==> src/rtl/l2_sync_response.sv <==
// Registers one completed L2 operation per cycle into the response packet.
// Define L2_SYNC_RESERVATION_EN to enable the per-(core,strand) reservation table for synchronized load/store.

package l2_sync_response_pkg;
    localparam int L2RSP_OP_WIDTH     = 2;
    localparam int STRANDS_PER_CORE   = 4;
    localparam int STRAND_INDEX_WIDTH = 2;
    localparam int UNIT_ID_WIDTH      = 3;
    localparam int L1_WAY_INDEX_WIDTH = 2;
    localparam int L2_ADDR_WIDTH      = 26;
    localparam int CACHE_LINE_BITS    = 512;

    typedef logic [UNIT_ID_WIDTH-1:0] unit_id_t;

    typedef enum logic [L2RSP_OP_WIDTH-1:0] {
        L2RSP_LOAD_ACK    = 2'd0,
        L2RSP_STORE_ACK   = 2'd1,
        L2RSP_DINVALIDATE = 2'd2,
        L2RSP_IINVALIDATE = 2'd3
    } l2rsp_op_t;
endpackage

module l2_sync_response
    import l2_sync_response_pkg::*;
#(
    parameter int NUM_CORES = 1,
    localparam int CORE_ID_WIDTH = (NUM_CORES > 1) ? $clog2(NUM_CORES) : 1,
    localparam int PACKET_BITS = 2 + CORE_ID_WIDTH + UNIT_ID_WIDTH + STRAND_INDEX_WIDTH
                               + L2RSP_OP_WIDTH + NUM_CORES + L1_WAY_INDEX_WIDTH * NUM_CORES
                               + L2_ADDR_WIDTH + CACHE_LINE_BITS
) (
    input  logic                                    clk,
    input  logic                                    reset,
    input  logic                                    rsp_valid_i,
    input  logic [L2RSP_OP_WIDTH-1:0]               rsp_op_i,
    input  logic [CORE_ID_WIDTH-1:0]                rsp_core_i,
    input  logic [UNIT_ID_WIDTH-1:0]                rsp_unit_i,
    input  logic [STRAND_INDEX_WIDTH-1:0]           rsp_strand_i,
    input  logic                                    rsp_synchronized_i,
    input  logic [L2_ADDR_WIDTH-1:0]                rsp_address_i,
    input  logic [CACHE_LINE_BITS-1:0]              rsp_data_i,
    input  logic [L1_WAY_INDEX_WIDTH*NUM_CORES-1:0] rsp_way_i,
    input  logic [NUM_CORES-1:0]                    rsp_update_i,
    output logic [PACKET_BITS-1:0]                  l2rsp_packet,
    output logic                                    pc_event_sync_fail
);

    // Field order (MSB first) is the packet layout seen by consumers.
    typedef struct packed {
        logic                                    valid;
        logic                                    status;
        logic [CORE_ID_WIDTH-1:0]                core;
        unit_id_t                                unit;
        logic [STRAND_INDEX_WIDTH-1:0]           strand;
        logic [L2RSP_OP_WIDTH-1:0]               op;
        logic [NUM_CORES-1:0]                    update;
        logic [L1_WAY_INDEX_WIDTH*NUM_CORES-1:0] way;
        logic [L2_ADDR_WIDTH-1:0]                address;
        logic [CACHE_LINE_BITS-1:0]              data;
    } l2rsp_packet_t;

    l2rsp_packet_t        pkt;
    logic                 status;
    logic                 sync_fail;
    logic [NUM_CORES-1:0] update_out;

`ifdef L2_SYNC_RESERVATION_EN
    localparam int ENTRIES   = NUM_CORES * STRANDS_PER_CORE;
    localparam int IDX_WIDTH = CORE_ID_WIDTH + STRAND_INDEX_WIDTH;

    logic [ENTRIES-1:0]       res_valid;
    logic [ENTRIES-1:0]       res_valid_nxt;
    logic [ENTRIES-1:0]       own_sel;
    logic [ENTRIES-1:0]       addr_match;
    logic [L2_ADDR_WIDTH-1:0] res_addr [ENTRIES];
    logic [IDX_WIDTH-1:0]     own_idx;
    logic                     is_load;
    logic                     is_store;
    logic                     own_hit;
    logic                     set_own;
    logic                     store_ok;

    assign own_idx = {rsp_core_i, rsp_strand_i};

    always_comb begin
        own_sel    = '0;
        addr_match = '0;
        for (int unsigned i = 0; i < ENTRIES; i++) begin
            own_sel[i]    = (IDX_WIDTH'(i) == own_idx);
            addr_match[i] = res_valid[i] && (res_addr[i] == rsp_address_i);
        end
    end

    // Status is decided from the table as it stood before this edge.
    always_comb begin
        is_load   = rsp_valid_i && (rsp_op_i == L2RSP_LOAD_ACK);
        is_store  = rsp_valid_i && (rsp_op_i == L2RSP_STORE_ACK);
        own_hit   = |(own_sel & addr_match);
        set_own   = is_load && rsp_synchronized_i;
        sync_fail = is_store && rsp_synchronized_i && !own_hit;
        store_ok  = is_store && !sync_fail;
        status    = !sync_fail;

        res_valid_nxt = res_valid;
        if (store_ok)
            res_valid_nxt = res_valid_nxt & ~addr_match;
        if (is_store && rsp_synchronized_i)
            res_valid_nxt = res_valid_nxt & ~own_sel;
        if (set_own)
            res_valid_nxt = res_valid_nxt | own_sel;
    end

    always_ff @(posedge clk or posedge reset) begin
        if (reset) begin
            res_valid <= '0;
            for (int unsigned i = 0; i < ENTRIES; i++)
                res_addr[i] <= '0;
        end else begin
            res_valid <= res_valid_nxt;
            for (int unsigned i = 0; i < ENTRIES; i++)
                if (set_own && own_sel[i])
                    res_addr[i] <= rsp_address_i;
        end
    end
`else
    logic sync_unused;

    assign sync_unused = rsp_synchronized_i;
    assign status      = 1'b1;
    assign sync_fail   = 1'b0;
`endif

    assign update_out = sync_fail ? '0 : rsp_update_i;

    always_ff @(posedge clk or posedge reset) begin
        if (reset) begin
            pkt                <= '0;
            pc_event_sync_fail <= 1'b0;
        end else begin
            pkt.valid          <= rsp_valid_i;
            pc_event_sync_fail <= rsp_valid_i && sync_fail;
            if (rsp_valid_i) begin
                pkt.status  <= status;
                pkt.core    <= rsp_core_i;
                pkt.unit    <= rsp_unit_i;
                pkt.strand  <= rsp_strand_i;
                pkt.op      <= rsp_op_i;
                pkt.update  <= update_out;
                pkt.way     <= rsp_way_i;
                pkt.address <= rsp_address_i;
                pkt.data    <= rsp_data_i;
            end
        end
    end

    assign l2rsp_packet = pkt;

endmodule

==> config.mk <==
export PLATFORM = asap7
export DESIGN_NAME = l2_sync_response
export DESIGN_NICKNAME = d
export VERILOG_FILES = /design/src/rtl/l2_sync_response.sv
export SDC_FILE = /design/constraint.sdc
export NUM_CORES = 1
export LEC_CHECK = 0
export BUFFER_PORTS_ARGS = -buffer_cell BUFx2_ASAP7_75t_R
export CAP_MARGIN = 25
export CORE_AREA = 1.5 1.5 35.9 36.1
export CORNER = BC
export CTS_BUF_LIST = BUFx8_ASAP7_75t_R
export DETAILED_ROUTE_END_ITERATION = 7
export DIE_AREA = 0 0 37.4 37.6
export SYNTH_ARGS = -nofsm -noshare
export SYNTH_HDL_FRONTEND = slang
export SYNTH_SLANG_ARGS = --single-unit
==> constraint.sdc <==
# times in ps, capacitances in fF
create_clock -name clk -period 2750 [get_ports clk]
set_input_delay 0 -clock clk [delete_from_list [all_inputs] [get_ports clk]]
set_output_delay 0 -clock clk [all_outputs]
set_load 0.5 [all_outputs]
Yosys cells after proc, flatten, opt, wreduce, memory -nomap -nowiden

Index checks and enable logic that the tools add are counted.

Word-level logic and storage cells: 10
Bits in registers: 551

Logic depth before layout (Yosys ltp)

Gate-level depths: netlist of the first run.

Depth in word-level cells: 0
Mapped depth: 5
Depth with buffers taken out: 3

Worst setup path after synthesis of the first run

OpenSTA, ideal clock, no wires.

Path kind: input port to flip-flop
From: input rsp_valid_i
To: register pkt, in the netlist l2rsp_packet[0]
Setup slack: 2,659.2 ps
Cell stages on the path: 5
Data required time: 2,735.3 ps
Arrival time: 76.2 ps
Path buffers: 3
Path through: INVx4 > BUFx12f > BUFx12f > BUFx3 > OA21x2

RTL lines:

| element            | RTL line | text |
|---|---|---|
| start: declaration | 34       | `input logic rsp_valid_i,` |
| end: declaration   | 62       | `l2rsp_packet_t pkt;` |

No word-level cell between the ends.

==> results of run 1 <==
-- stage by stage --
| step | instance area [sq um] | instances | utilization | power, W |
|---|---|---|---|---|
| after detailed placement | 453 | 4192 | 0.385 | 0.000454 |
| after global routing | 609 | 6212 | 0.517 | 0.000799 |
| final | 609 | 6212 | 0.517 | 0.000776 |
| after floorplan | 374 | 2877 | - | 0.000406 |
| after CTS | 532 | 5171 | 0.452 | 0.000734 |
| after global placement | 453 | 4191 | 0.385 | 0.000453 |
-- per-layer routing --
layer	vias up	GRT usage	wire, um
M7	-	0	0
M6	0	0	1
M5	8	0.0564	994
M4	686	0.0812	2550
M3	3139	0.167	5900
M2	18800	0.198	4010
M1	13400	-	-
-- cells by family (layout without fill, tap and decap cells) --
group	count (synthesis)	after routing	synth area share
AOI/OAI and AO/OA	549	549	0.160
and+or+nand+nor	550	550	0.138
other	2	552	0.000250
buffers and inverters	675	3692	0.104
DFF	551	551	0.598
-- final cells by class --
class	count	area, sq um	share of cell area
well taps	318	9.27	0.0152
flip-flops and latches	551	209	0.343
multi-input cells	1099	104	0.171
clock buffers	80	14.0	0.0230
tie cells	552	24.1	0.0397
clock inverters	36	1.94	0.00318
repair buffers	3023	222	0.365
inverters	553	24.4	0.0401
-- Yosys cell counts --
master | count | area [sq um]
INVx4_ASAP7_75t_R | 1 | 0.0875
BUFx12f_ASAP7_75t_R | 3 | 0.787
BUFx4f_ASAP7_75t_R | 50 | 5.83
BUFx3_ASAP7_75t_R | 15 | 1.31
NAND2x1_ASAP7_75t_R | 550 | 48.1
OA21x2_ASAP7_75t_R | 549 | 56.0
INVx1_ASAP7_75t_R | 552 | 24.1
TIELOx1_ASAP7_75t_R | 1 | 0.0437
TIEHIx1_ASAP7_75t_R | 1 | 0.0437
BUFx2_ASAP7_75t_R | 49 | 3.57
DFFASRHQNx1_ASAP7_75t_R | 551 | 209
BUFx6f_ASAP7_75t_R | 5 | 0.729
-- path summary, 6_finish.rpt --
| check | startpoint | cells after the start | to |
|---|---|---|---|
| max in group asynchronous | reset | 12 | l2rsp_packet[388] |
| worst min register to register | l2rsp_packet[549] | 1 | l2rsp_packet[549] |
| worst min-delay path | rsp_data_i[267] | 5 | l2rsp_packet[267] |
| min in group asynchronous | reset | 7 | l2rsp_packet[543] |
| worst max register to register | l2rsp_packet[191] | 3 | l2rsp_packet[191] |
| worst max-delay path | rsp_valid_i | 13 | l2rsp_packet[342] |
-- critical path, stage by stage --
cell                 delay [ps]
BUFx2_ASAP7_75t_R            10
BUFx2_ASAP7_75t_R            12
BUFx2_ASAP7_75t_R            12
BUFx2_ASAP7_75t_R            12
BUFx2_ASAP7_75t_R            12
BUFx2_ASAP7_75t_R            23
INVx13_ASAP7_75t_R           18
BUFx3_ASAP7_75t_R            75
BUFx3_ASAP7_75t_R            72
BUFx6f_ASAP7_75t_R           45
NAND2x1_ASAP7_75t_R          51
OA21x2_ASAP7_75t_R           21
BUFx2_ASAP7_75t_R            14
-- cells in the final DEF (no fill, tap or decap) --
master,instances
BUFx6f_ASAP7_75t_R,9
INVx13_ASAP7_75t_R,1
NAND2x1_ASAP7_75t_R,550
TIELOx1_ASAP7_75t_R,1
BUFx3_ASAP7_75t_R,7
INVx1_ASAP7_75t_R,577
BUFx16f_ASAP7_75t_R,4
INVx4_ASAP7_75t_R,5
BUFx8_ASAP7_75t_R,80
DFFASRHQNx1_ASAP7_75t_R,551
TIEHIx1_ASAP7_75t_R,551
INVx3_ASAP7_75t_R,6
BUFx2_ASAP7_75t_R,3003
OA21x2_ASAP7_75t_R,549
-- power breakdown --
part / switching, W / internal, W
sequential: 0.0000216 / 0.000287
clock: 0.000115 / 0.000135
combinational: 0.0000865 / 0.000130
-- what timing repair did --
action                     in CTS  in global routing
setup endpoints to repair       0                  0
hold buffers                  863               1038
hold endpoints to repair      611                649
==> results.md, run 1 <==
Global routing:
- The first-pass GRT wire length is 17,100 um.
- The via count of the first global-routing pass came to 27,900.
- Across every metal layer, demand over resource in global routing totals 0.0999.
- The pin count of the biggest net entering global routing is 193.
- The total grt overflow is 0.

Run:
- Across the run, the number of max-cap violations was 0.

Pwr:
- In this run the power density over the cells is 1280 nW/um^2.
- Summed over all cells, the static leakage comes to 308 nW.
- VDD sags by at most 375 uV.

Route:
- The number of nets still failing antenna checks after routing is 0.
- The routed layout has 36,000 vias.
- The detailed router finished its first iteration with 718 violations.
- Dividing the detail-routed via count by the number of cells gives 5.80.
- The first-pass detailed-route iteration total is 4.
- The routed design has 13,500 um of wire.
- The DRC violation count after routing is 0.
- The routed length per instance is 2.17 um.

STA:
- Setup repair after global routing left no endpoint under its margin.
- The worst pin sits at a relative slew slack of -0.164.
- The top achievable clock speed is 1770 MHz.
- Dividing the final minimum period by the clock period gives 0.205.
- The actual transition at the worst max-transition pin is 373 ps.
- The setup-violating endpoint count in the final report is 0.
- The accumulated negative setup slack is 0 ps.
- The minimum clock period after layout is 565 ps.
- The final critical-path setup slack is 2185 ps.
- The worst clock skew is 0 ps.
- On the final layout, the worst hold slack is -23.7 ps.
- The hold violation total from the final report is 468.
- The total count of max-transition violations in the final report is 67.

Layout:
- The register with the most flip-flops in the layout has 551 of them.
- The ratio of cells with drive above 1 in the final layout is 0.622.
- The number of fill cells is 5,571.
- The count of antenna diodes in the layout is 0.
- The area growth from synthesis to layout is 74.2%.
- The net count of the finished layout is 6,402.

Yosys:
- The synthesis-stage register bit count is 551.
- The post-synthesis sequential area ratio is 0.598.
- After synthesis the cells add up to 350 sq um.
- For this run, the number of Yosys warnings is 1.
- After technology mapping, the gate count stands at 2,327.
- The distinct cell type count of the synthesized netlist is 12.
- Each instance of the synthesized netlist takes up on average 0.150 sq um.

Die:
- The vertical die dimension is 37.6 um.
- The floorplan row count is 127.
- The effective utilization at floorplan is 0.297.
- The horizontal die dimension is 37.4 um.
- The overall die area is 1410 sq um.
- The area of the core region is 1180 sq um.
- 1,105 I/O pins were placed.

Setup path:
- The setup slack of the most critical reg-to-reg path is 2641 ps.
- The startpoint type of the worst setup path is an input pin.
- The kind of critical path is in2reg.
- The kind of capture point of the worst setup path is a flop.
- The critical path required time is 2804 ps.
- STA puts the critical path data arrival time at 619 ps.
- The critical-path maximum fanout is 192.

Place:
- Prior to clock tree synthesis, the placed netlist has a worst setup slack of 2337 ps.
- The port buffer count is 1,102.
- The HPWL reported at the end of detailed placement is 9240 um.
- At the end of routability-driven placement, the weighted congestion stood at 0.604.

Clock tree:
- The cell at the root of the clock tree is BUFx8_ASAP7_75t_R.
- Clock tree synthesis found a total of 551 sinks.
- CTS built an H-tree with a depth of 3.
- Counting along the longest clock path gives a buffer depth of 3.
- The TritonCTS clock tree is done.
- The number of resized instances in the post-cts repair step is 0.
- TritonCTS created 69 clock buffers.
- The number of setup buffers added after CTS is 0.
- For the worst-skew pair, the clock arrives at the later sink with an insertion delay of 71 ps.
- Clock-pin slew was measured on the worst setup and hold paths at 13 ps.

Hold path:
- In this run the worst hold path is classified as in2reg.

Run status:
- The final reports fail on hold timing, slew limit.
- The flow ran to the end, but the final reports show violations.
(Power assumes the default switching activity.)
==> inputs of run 2 (changes only) <==
ABC_AREA = 1   (was not set)
CORE_AREA = 1.5 1.5 36.3 36.5   (was 1.5 1.5 35.9 36.1)
DIE_AREA = 0 0 37.8 38   (was 0 0 37.4 37.6)
clock period = 580 ps   (was 2750 ps; I/O delays follow)
==> run 2 against run 1 <==
Net effect:
- worst hold slack got worse by 36 ps
- sequential share of layout area fell by 0.59 points
- clock power grew to 5.0 times the previous value
- cell count up 0.40%
- final area rose by 1.8%
- critical path type unchanged
- combinational power increased to 4.6 times the previous value
- the run ends with hold timing unresolved
==> results.md, run 2 <==
Run status:
- The run finished, with violations left.
- The checks that failed: hold timing.

Setup path:
- The kind of capture point of the worst setup path is a flop.
- The kind of critical path is in2reg.
- For the worst setup path, the data arrival time is 309 ps.
- For the worst setup path, the data required time is 644 ps.
- The startpoint type of the worst setup path is an input pin.
- The critical-path maximum fanout is 72.

Yosys:
- The most used standard cell by instance count after synthesis is INVx1_ASAP7_75t_R.
- The area of the mapped netlist is 357 sq um.
- The total number of yosys warnings is 1.
- The commonest register cell after synthesis is DFFASRHQNx1_ASAP7_75t_R.
- The synthesized design spends more area on one cell type than any other, namely DFFASRHQNx1_ASAP7_75t_R.
- The commonest cells after synthesis are INVx1_ASAP7_75t_R (552), DFFASRHQNx1_ASAP7_75t_R (551), NAND2x1_ASAP7_75t_R (549), OAI21x1_ASAP7_75t_R (549), BUFx3_ASAP7_75t_R (99).
- Of the synthesized area, sequential elements account for 0.585.
- After synthesis, the cell types taking the most area are DFFASRHQNx1_ASAP7_75t_R (59%), OAI21x1_ASAP7_75t_R (18%), NAND2x1_ASAP7_75t_R (13%), INVx1_ASAP7_75t_R (6.8%), BUFx3_ASAP7_75t_R (2.4%).
- The number of instances in the synthesized netlist is 2,327.
- The share of flip-flops with an asynchronous set or reset is 1.00.
- The netlist uses 12 different library cells.
- In this run the mean area of a mapped cell was 0.153 sq um.
- The synthesis-stage register bit count is 551.
- The area share of the leading cell type in the synthesized netlist is 0.585.

Route:
- The total wire length is 13,400 um.
- The detailed-routing wirelength on M2 is 4090 um.
- The number of DRC markers in iteration 0 is 660.
- The first detailed-routing pass took 4 iterations.
- The number of nets still failing antenna checks after routing is 0.
- After detailed routing, the average wire length per cell comes to 2.14 um.
- The M4 wire length is 2310 um.
- Detailed routing inserted a total of 36,200 vias.
- Wire segments on M3 add up to 5860 um in the final route.
- For this run, design rule violations remaining after detail routing come to 0.
- After detailed routing, the number of vias per cell comes to 5.81.

STA:
- The top achievable clock speed is 4080 MHz.
- The total count of max-transition violations in the final report is 0.
- The hold violation total from the final report is 549.
- Setup violations remaining at the end of the flow were counted as 0.
- The clock arrives with 0 ps of skew.
- The post-route worst hold slack is -60.1 ps.
- The accumulated negative setup slack is 0 ps.
- At the pin with the least slew margin, the transition time is 313 ps.
- The worst max-slew margin expressed relative to the limit is 0.0233.
- The share of the clock period used by the worst path is 0.423.
- Setup repair after global routing left no endpoint under its margin.
- The minimum clock period after layout is 245 ps.

Place:
- The port buffer count is 1,102.
- Summed over all nets, the half-perimeter wirelength after detailed placement is 9390 um.
- Once placement completed, the tool counted placed cells totaling 4,208.
- The last weighted congestion value of the routability-driven placer is 0.604.
- In this run the cell area measured after placement is 463 sq um.

Global routing:
- The overall global routing resource usage is 0.0996.
- Entering global routing, the biggest net connects 115 pins.
- The via count of the first global-routing pass is 28,500.
- The total overflow left after global routing is 0.
- The first global-routing pass estimated 17,500 um of wire.

Layout:
- Leaving out fill and tap cells, the most frequent cells in the layout are BUFx2_ASAP7_75t_R (3,011), INVx1_ASAP7_75t_R (569), DFFASRHQNx1_ASAP7_75t_R (551), TIEHIx1_ASAP7_75t_R (551).
- The repair_antennas step left the layout with diodes totalling 0.
- For this run, the post-layout net count is 6,421.
- Once layout is done, the placed cells without fillers occupy 620 sq um.
- Leaving out fill and tap cells, the most frequent cell in the layout is BUFx2_ASAP7_75t_R.
- The ratio of cells with drive above 1 in the final layout is 0.532.
- Measured on the finished design, the core utilization comes to 0.512.
- The register with the most flip-flops in the layout has 551 of them.
- The number of standard cells in the final layout excluding fillers is 6,237.
- The area growth from synthesis to layout is 73.6%.

Clock tree:
- The clock-pin transition on the worst setup and hold timing paths is 11 ps.
- The TritonCTS clock tree is done.
- The TritonCTS buffer count is 69.
- In this run the number of H-tree levels came out at 3.
- The root buffer cell chosen for the clock tree is BUFx8_ASAP7_75t_R.
- The tree built by TritonCTS fans out to 551 sinks.
- The clock latency of the later-clocked register in the worst-skew pair is 71 ps.
- No sink is reached through more buffers than the 3 on the longest clock path.
- The number of post-CTS setup repair buffers is 0.

Die:
- In this run the vertical extent of the chip is 38 um.
- The floorplan step defined a die boundary enclosing 1440 sq um.
- In this run the core area contains 129 standard-cell rows.
- The area of the core region is 1210 sq um.
- The initial utilization of the core area, before any placement, comes to 0.295.
- The I/O pin count is 1,105.
- The floorplan step set the die width to 37.8 um.

Pwr:
- IR analysis of the VDD net gives a maximum drop of 1930 uV.
- Dividing total power by cell area gives a power density of 5850 nW/um^2.
- In this run the static leakage power is 293 nW.
- Total power for the finished layout comes to 0.00363 W.

Run:
- Across the run, the number of max-cap violations was 0.

Hold path:
- The path type of the worst min-delay path is in2reg.
==> run 2: cell count changes after synthesis, sizes merged <==
cell   before  now
OA21      549    0
OAI21       0  549
BUF       122  123
INV       553  552
NAND2     550  549
OR2         0    1
==> run 2: critical path: stages <==
cell and delay [ps]:
BUFx8_ASAP7_75t_R 28, BUFx6f_ASAP7_75t_R 48, NAND2x1_ASAP7_75t_R 44, BUFx2_ASAP7_75t_R 21, OAI21x1_ASAP7_75t_R 7, BUFx2_ASAP7_75t_R 21
==> run 2: final timing paths <==
| kind | endpoint | slack, ps | depth (start not counted) | from |
|---|---|---|---|---|
| setup reg to reg | l2rsp_packet[513] | 481 | 2 | l2rsp_packet[513] |
| min in group asynchronous | l2rsp_packet[93] | 14 | 8 | reset |
| hold reg to reg | l2rsp_packet[455] | 39 | 1 | l2rsp_packet[455] |
| setup / recovery | l2rsp_packet[69] | 335 | 6 | rsp_valid_i |
| max in group asynchronous | l2rsp_packet[530] | 341 | 10 | reset |
| hold / removal | l2rsp_packet[393] | -60 | 3 | rsp_data_i[393] |
==> run 2: repair_timing <==
action / 4_1_cts / 5_1_grt
hold endpoints to repair: 656 / 721
hold buffers: 868 / 1042
gates resized for setup: 0 / 0
==> run 2: per-layer routing <==
layer,track usage,part of all wire,vias to the layer above
M1,-,-,13400
M2,0.204,0.31,19100
M3,0.166,0.44,2983
M4,0.0689,0.17,742
M5,0.0619,0.082,6
M6,0,0.000075,0
M7,0,0,-
==> run 2: stage by stage <==
stage | hold WS (ps) | setup slack (ps)
after detailed placement | 13.2 | 343
after global placement | 12.8 | 345
after global routing | -66.0 | 320
after floorplan | -9.97 | 51.1
after CTS | -71.1 | 402
final | -60.1 | 335
==> run 2: where the power goes <==
group	switching, W	internal (W)
logic	0.000451	0.000543
registers	0.000107	0.00128
clock network	0.000547	0.000703
==> run 2: cell families (layout without fill, tap and decap cells) <==
kind of cell           after synthesis  count (layout)  synth area share
buffers and inverters              675            3712             0.100
DFF                                551             551             0.585
other                                2             552          0.000245
and+or+nand+nor                    550             550             0.135
AOI/OAI and AO/OA                  549             549             0.179
==> run 2: area by class of cell <==
type	count	area, sq um
Multi-Input combinational cell	1099	112
Clock buffer	89	15.6
Inverter	552	24.2
Fill cell	5669	592
Sequential cell	551	209
Tap cell	323	9.42
Tie cell	552	24.1
Clock inverter	28	1.49
Timing Repair Buffer	3043	224
==> inputs of run 3 (changes only) <==
ABC_AREA = 0   (was 1)
CORE_AREA = 1.5 1.5 35.9 36.1   (was 1.5 1.5 36.3 36.5)
DIE_AREA = 0 0 37.4 37.6   (was 0 0 37.8 38)
clock period = 240 ps   (was 580 ps; I/O delays follow)
==> run 3 against run 2 <==
Net effect:
- the run ends with hold timing, setup timing unresolved
- core utilization rose by 0.94 points
- sequential share of layout area is 0.34 points higher
- register-to-register slack worse by 350 ps
- non-clock buffer count grew 13
- critical path depth increased by 5
- die area fell by 2.1%
- critical path type unchanged
- clock skew is the same
- via count rose by 0.56%
- clock-buffer cell count shrank 7
- clock power increased by 130%
- final area is 0.99% lower
==> results.md, run 3 (synthesis gave the netlist of run 1 again) <==
Hold path:
- The end point of the most critical hold path is l2rsp_packet[318].
- The cell count of the worst hold path is 5.
- The start point of the worst min-delay path is rsp_data_i[318].
- The tightest min-delay check is of the in2reg type.

Die:
- The die is 37.6 um tall.
- The effective utilization at floorplan is 0.297.
- The horizontal die dimension is 37.4 um.
- The floorplan has 127 rows.
- The I/O pin count is 1,105.
- The overall die area is 1410 sq um.
- The region available for standard cell placement spans 1180 sq um.

Place:
- The placement-stage worst setup slack is 51.5 ps.
- The total placed cells including tap cells is 4,218.
- Detailed placement ended at an HPWL of 9820 um.
- At the end of routability-driven placement, the weighted congestion stood at 0.618.
- The placed instances occupy a cell area of 458 sq um.
- The count of buffers added on input and output ports is 1,102.

Global routing:
- For this run the aggregate overflow at the end of global routing stands at 0.
- The via count of the first global-routing pass came to 28,600.
- The pin count of the biggest net entering global routing is 113.
- The first global-routing pass estimated 17,800 um of wire.
- The overall global routing resource usage is 0.105.

Setup path:
- The first element of the critical path is rsp_valid_i.
- The kind of critical path is in2reg.
- The startpoint identified for the worst register-to-register timing path is l2rsp_packet[281].
- The startpoint type of the worst setup path is an input pin.
- In this run the worst path has a maximum fanout of 106.
- Data on the critical path is required at its endpoint by 295 ps.
- For the worst flop-to-flop path, the logic depth is 3.
- STA puts the critical path data arrival time at 318 ps.
- The kind of capture point of the worst setup path is a flop.
- Setup slack on the worst reg-to-reg path comes out at 129 ps.
- The endpoint of the worst register-to-register path is l2rsp_packet[281].

Run status:
- The final reports fail on hold timing, setup timing.
- The flow ran to the end, but the final reports show violations.

Clock tree:
- The tree is rooted in a BUFx8_ASAP7_75t_R.
- The clock latency of the later-clocked register in the worst-skew pair is 71 ps.
- The clock-pin transition on the worst setup and hold timing paths is 12 ps.
- The clock tree synthesis step divided the H-tree into 3 levels.
- The number of gates resized after CTS was 0.
- The maximum number of buffers from clock root to sink is 3.
- The CTS sink count is 551.
- TritonCTS built the clock tree.
- Once the clock tree was built, the setup fixing pass inserted 0 buffers.
- The number of buffers inserted by hold repair at cts is 869.
- Buffers inserted during clock tree synthesis total 70.

STA:
- Setup repair after global routing left no endpoint under its margin.
- The hold violation total from the final report is 465.
- The worst max-slew margin expressed relative to the limit is 0.177.
- The setup-violating endpoint count in the final report is 29.
- The actual transition at the worst max-transition pin is 264 ps.
- Across all hold checks on the routed design, the worst slack comes to -21.7 ps.
- Derived from the worst setup path, the maximum achievable clock frequency is 3800 MHz.
- The minimum clock period after layout is 263 ps.
- The final critical-path setup slack is -23.2 ps.
- Of the available clock period, the critical path in the final layout requires 1.10.
- The worst clock skew is 0 ps.
- The total count of max-transition violations in the final report came to 0.

Route:
- The first routing iteration left 589 violations.
- The DRC violation count after routing is 0.
- Summed over all layers, the routed wires come to 13,900 um.
- In the detailed route, the total length drawn on M3 is 6210 um.
- Dividing the detail-routed wire length by the instance count gives 2.23 um.
- In the detailed route, the total length drawn on M4 is 2580 um.
- In this run the remaining antenna-violating nets after routing total 0.
- The via count normalized by instance count is 5.83.
- The routed layout has 36,400 vias.
- After detailed routing, the wire length on M2 is 4180 um.
- The first-pass detailed-route iteration total is 4.

Layout:
- The area growth from synthesis to layout is 75.5%.
- The library cell used most frequently in the layout, excluding fill and tap cells, is BUFx2_ASAP7_75t_R.
- The count of antenna diodes in the layout is 0.
- The finished cells cover 613 sq um.
- The number of standard cells in the final layout excluding fillers is 6,249.
- The ratio of cells with drive above 1 in the final layout is 0.623.
- In the layout the commonest cells are BUFx2_ASAP7_75t_R (3,012), INVx1_ASAP7_75t_R (581), DFFASRHQNx1_ASAP7_75t_R (551), TIEHIx1_ASAP7_75t_R (551), NAND2x1_ASAP7_75t_R (550).
- After the last flow step, the layout net total stands at 6,436.
- The register with the most flip-flops in the layout has 551 of them.

Pwr:
- The static leakage power is 312 nW.
- Dividing total power by cell area gives a power density of 14,600 nW/um^2.
- VDD sags by at most 5610 uV.

Run:
- The number of maximum-capacitance violations is 0.
[run 3: cell types whose count changed in the layout (fill, tap and decap cells not counted), sizes merged]
cell and delta:
OR2 -1, BUF +6, OA21 +549, INV +11, OAI21 -549, NAND2 +1
[run 3: where the power goes]
group / leakage [nW] / switching, W / internal (W)
logic: 231 / 0.00101 / 0.00149
clock network: 13.5 / 0.00132 / 0.00158
registers: 67.3 / 0.000251 / 0.00329
[run 3: final cells by class]
class / count / area [sq um]
tie: 552 / 24.1
clock buffer: 82 / 14.3
multi-input combinational: 1099 / 104
fill: 5414 / 564
inverter: 553 / 24.5
tap: 318 / 9.27
sequential: 551 / 209
timing repair buffer: 3056 / 226
clock inverter: 38 / 1.98
[run 3: critical path, cell delays in order]
cell                 delay, ps
BUFx2_ASAP7_75t_R           10
BUFx2_ASAP7_75t_R           12
BUFx2_ASAP7_75t_R           12
BUFx2_ASAP7_75t_R           12
BUFx2_ASAP7_75t_R           12
BUFx2_ASAP7_75t_R           23
INVx13_ASAP7_75t_R          12
BUFx24_ASAP7_75t_R          40
NAND2x1_ASAP7_75t_R         44
OA21x2_ASAP7_75t_R          21
BUFx2_ASAP7_75t_R           14
[run 3: per-stage QoR]
| stage | total power, W | TNS [ps] | utilization |
|---|---|---|---|
| 2_1_floorplan | 0.00451 | 0 | - |
| 3_3_place_gp | 0.00521 | 0 | 0.389 |
| 3_5_place_dp | 0.00522 | 0 | 0.389 |
| 4_1_cts | 0.00848 | 0 | 0.456 |
| 5_1_grt | 0.00920 | 0 | 0.521 |
| 6_report | 0.00895 | -486 | 0.521 |
[run 3: worst max-delay path by stage]
stage / end / slack [ps] / cells past startpoint
floorplan: l2rsp_packet[0] / 32 / 1
global placement: l2rsp_packet[247] / 64 / 5
detailed placement: l2rsp_packet[344] / 51 / 5
CTS: l2rsp_packet[183] / 78 / 2
global route: l2rsp_packet[247] / 25 / 11
finish: l2rsp_packet[344] / -23 / 11
[run 3: layer usage]
| layer | vias up | track usage |
|---|---|---|
| M7 | - | 0 |
| M6 | 0 | 0 |
| M5 | 6 | 0.0541 |
| M4 | 685 | 0.0771 |
| M3 | 3342 | 0.181 |
| M2 | 18900 | 0.212 |
| M1 | 13500 | - |
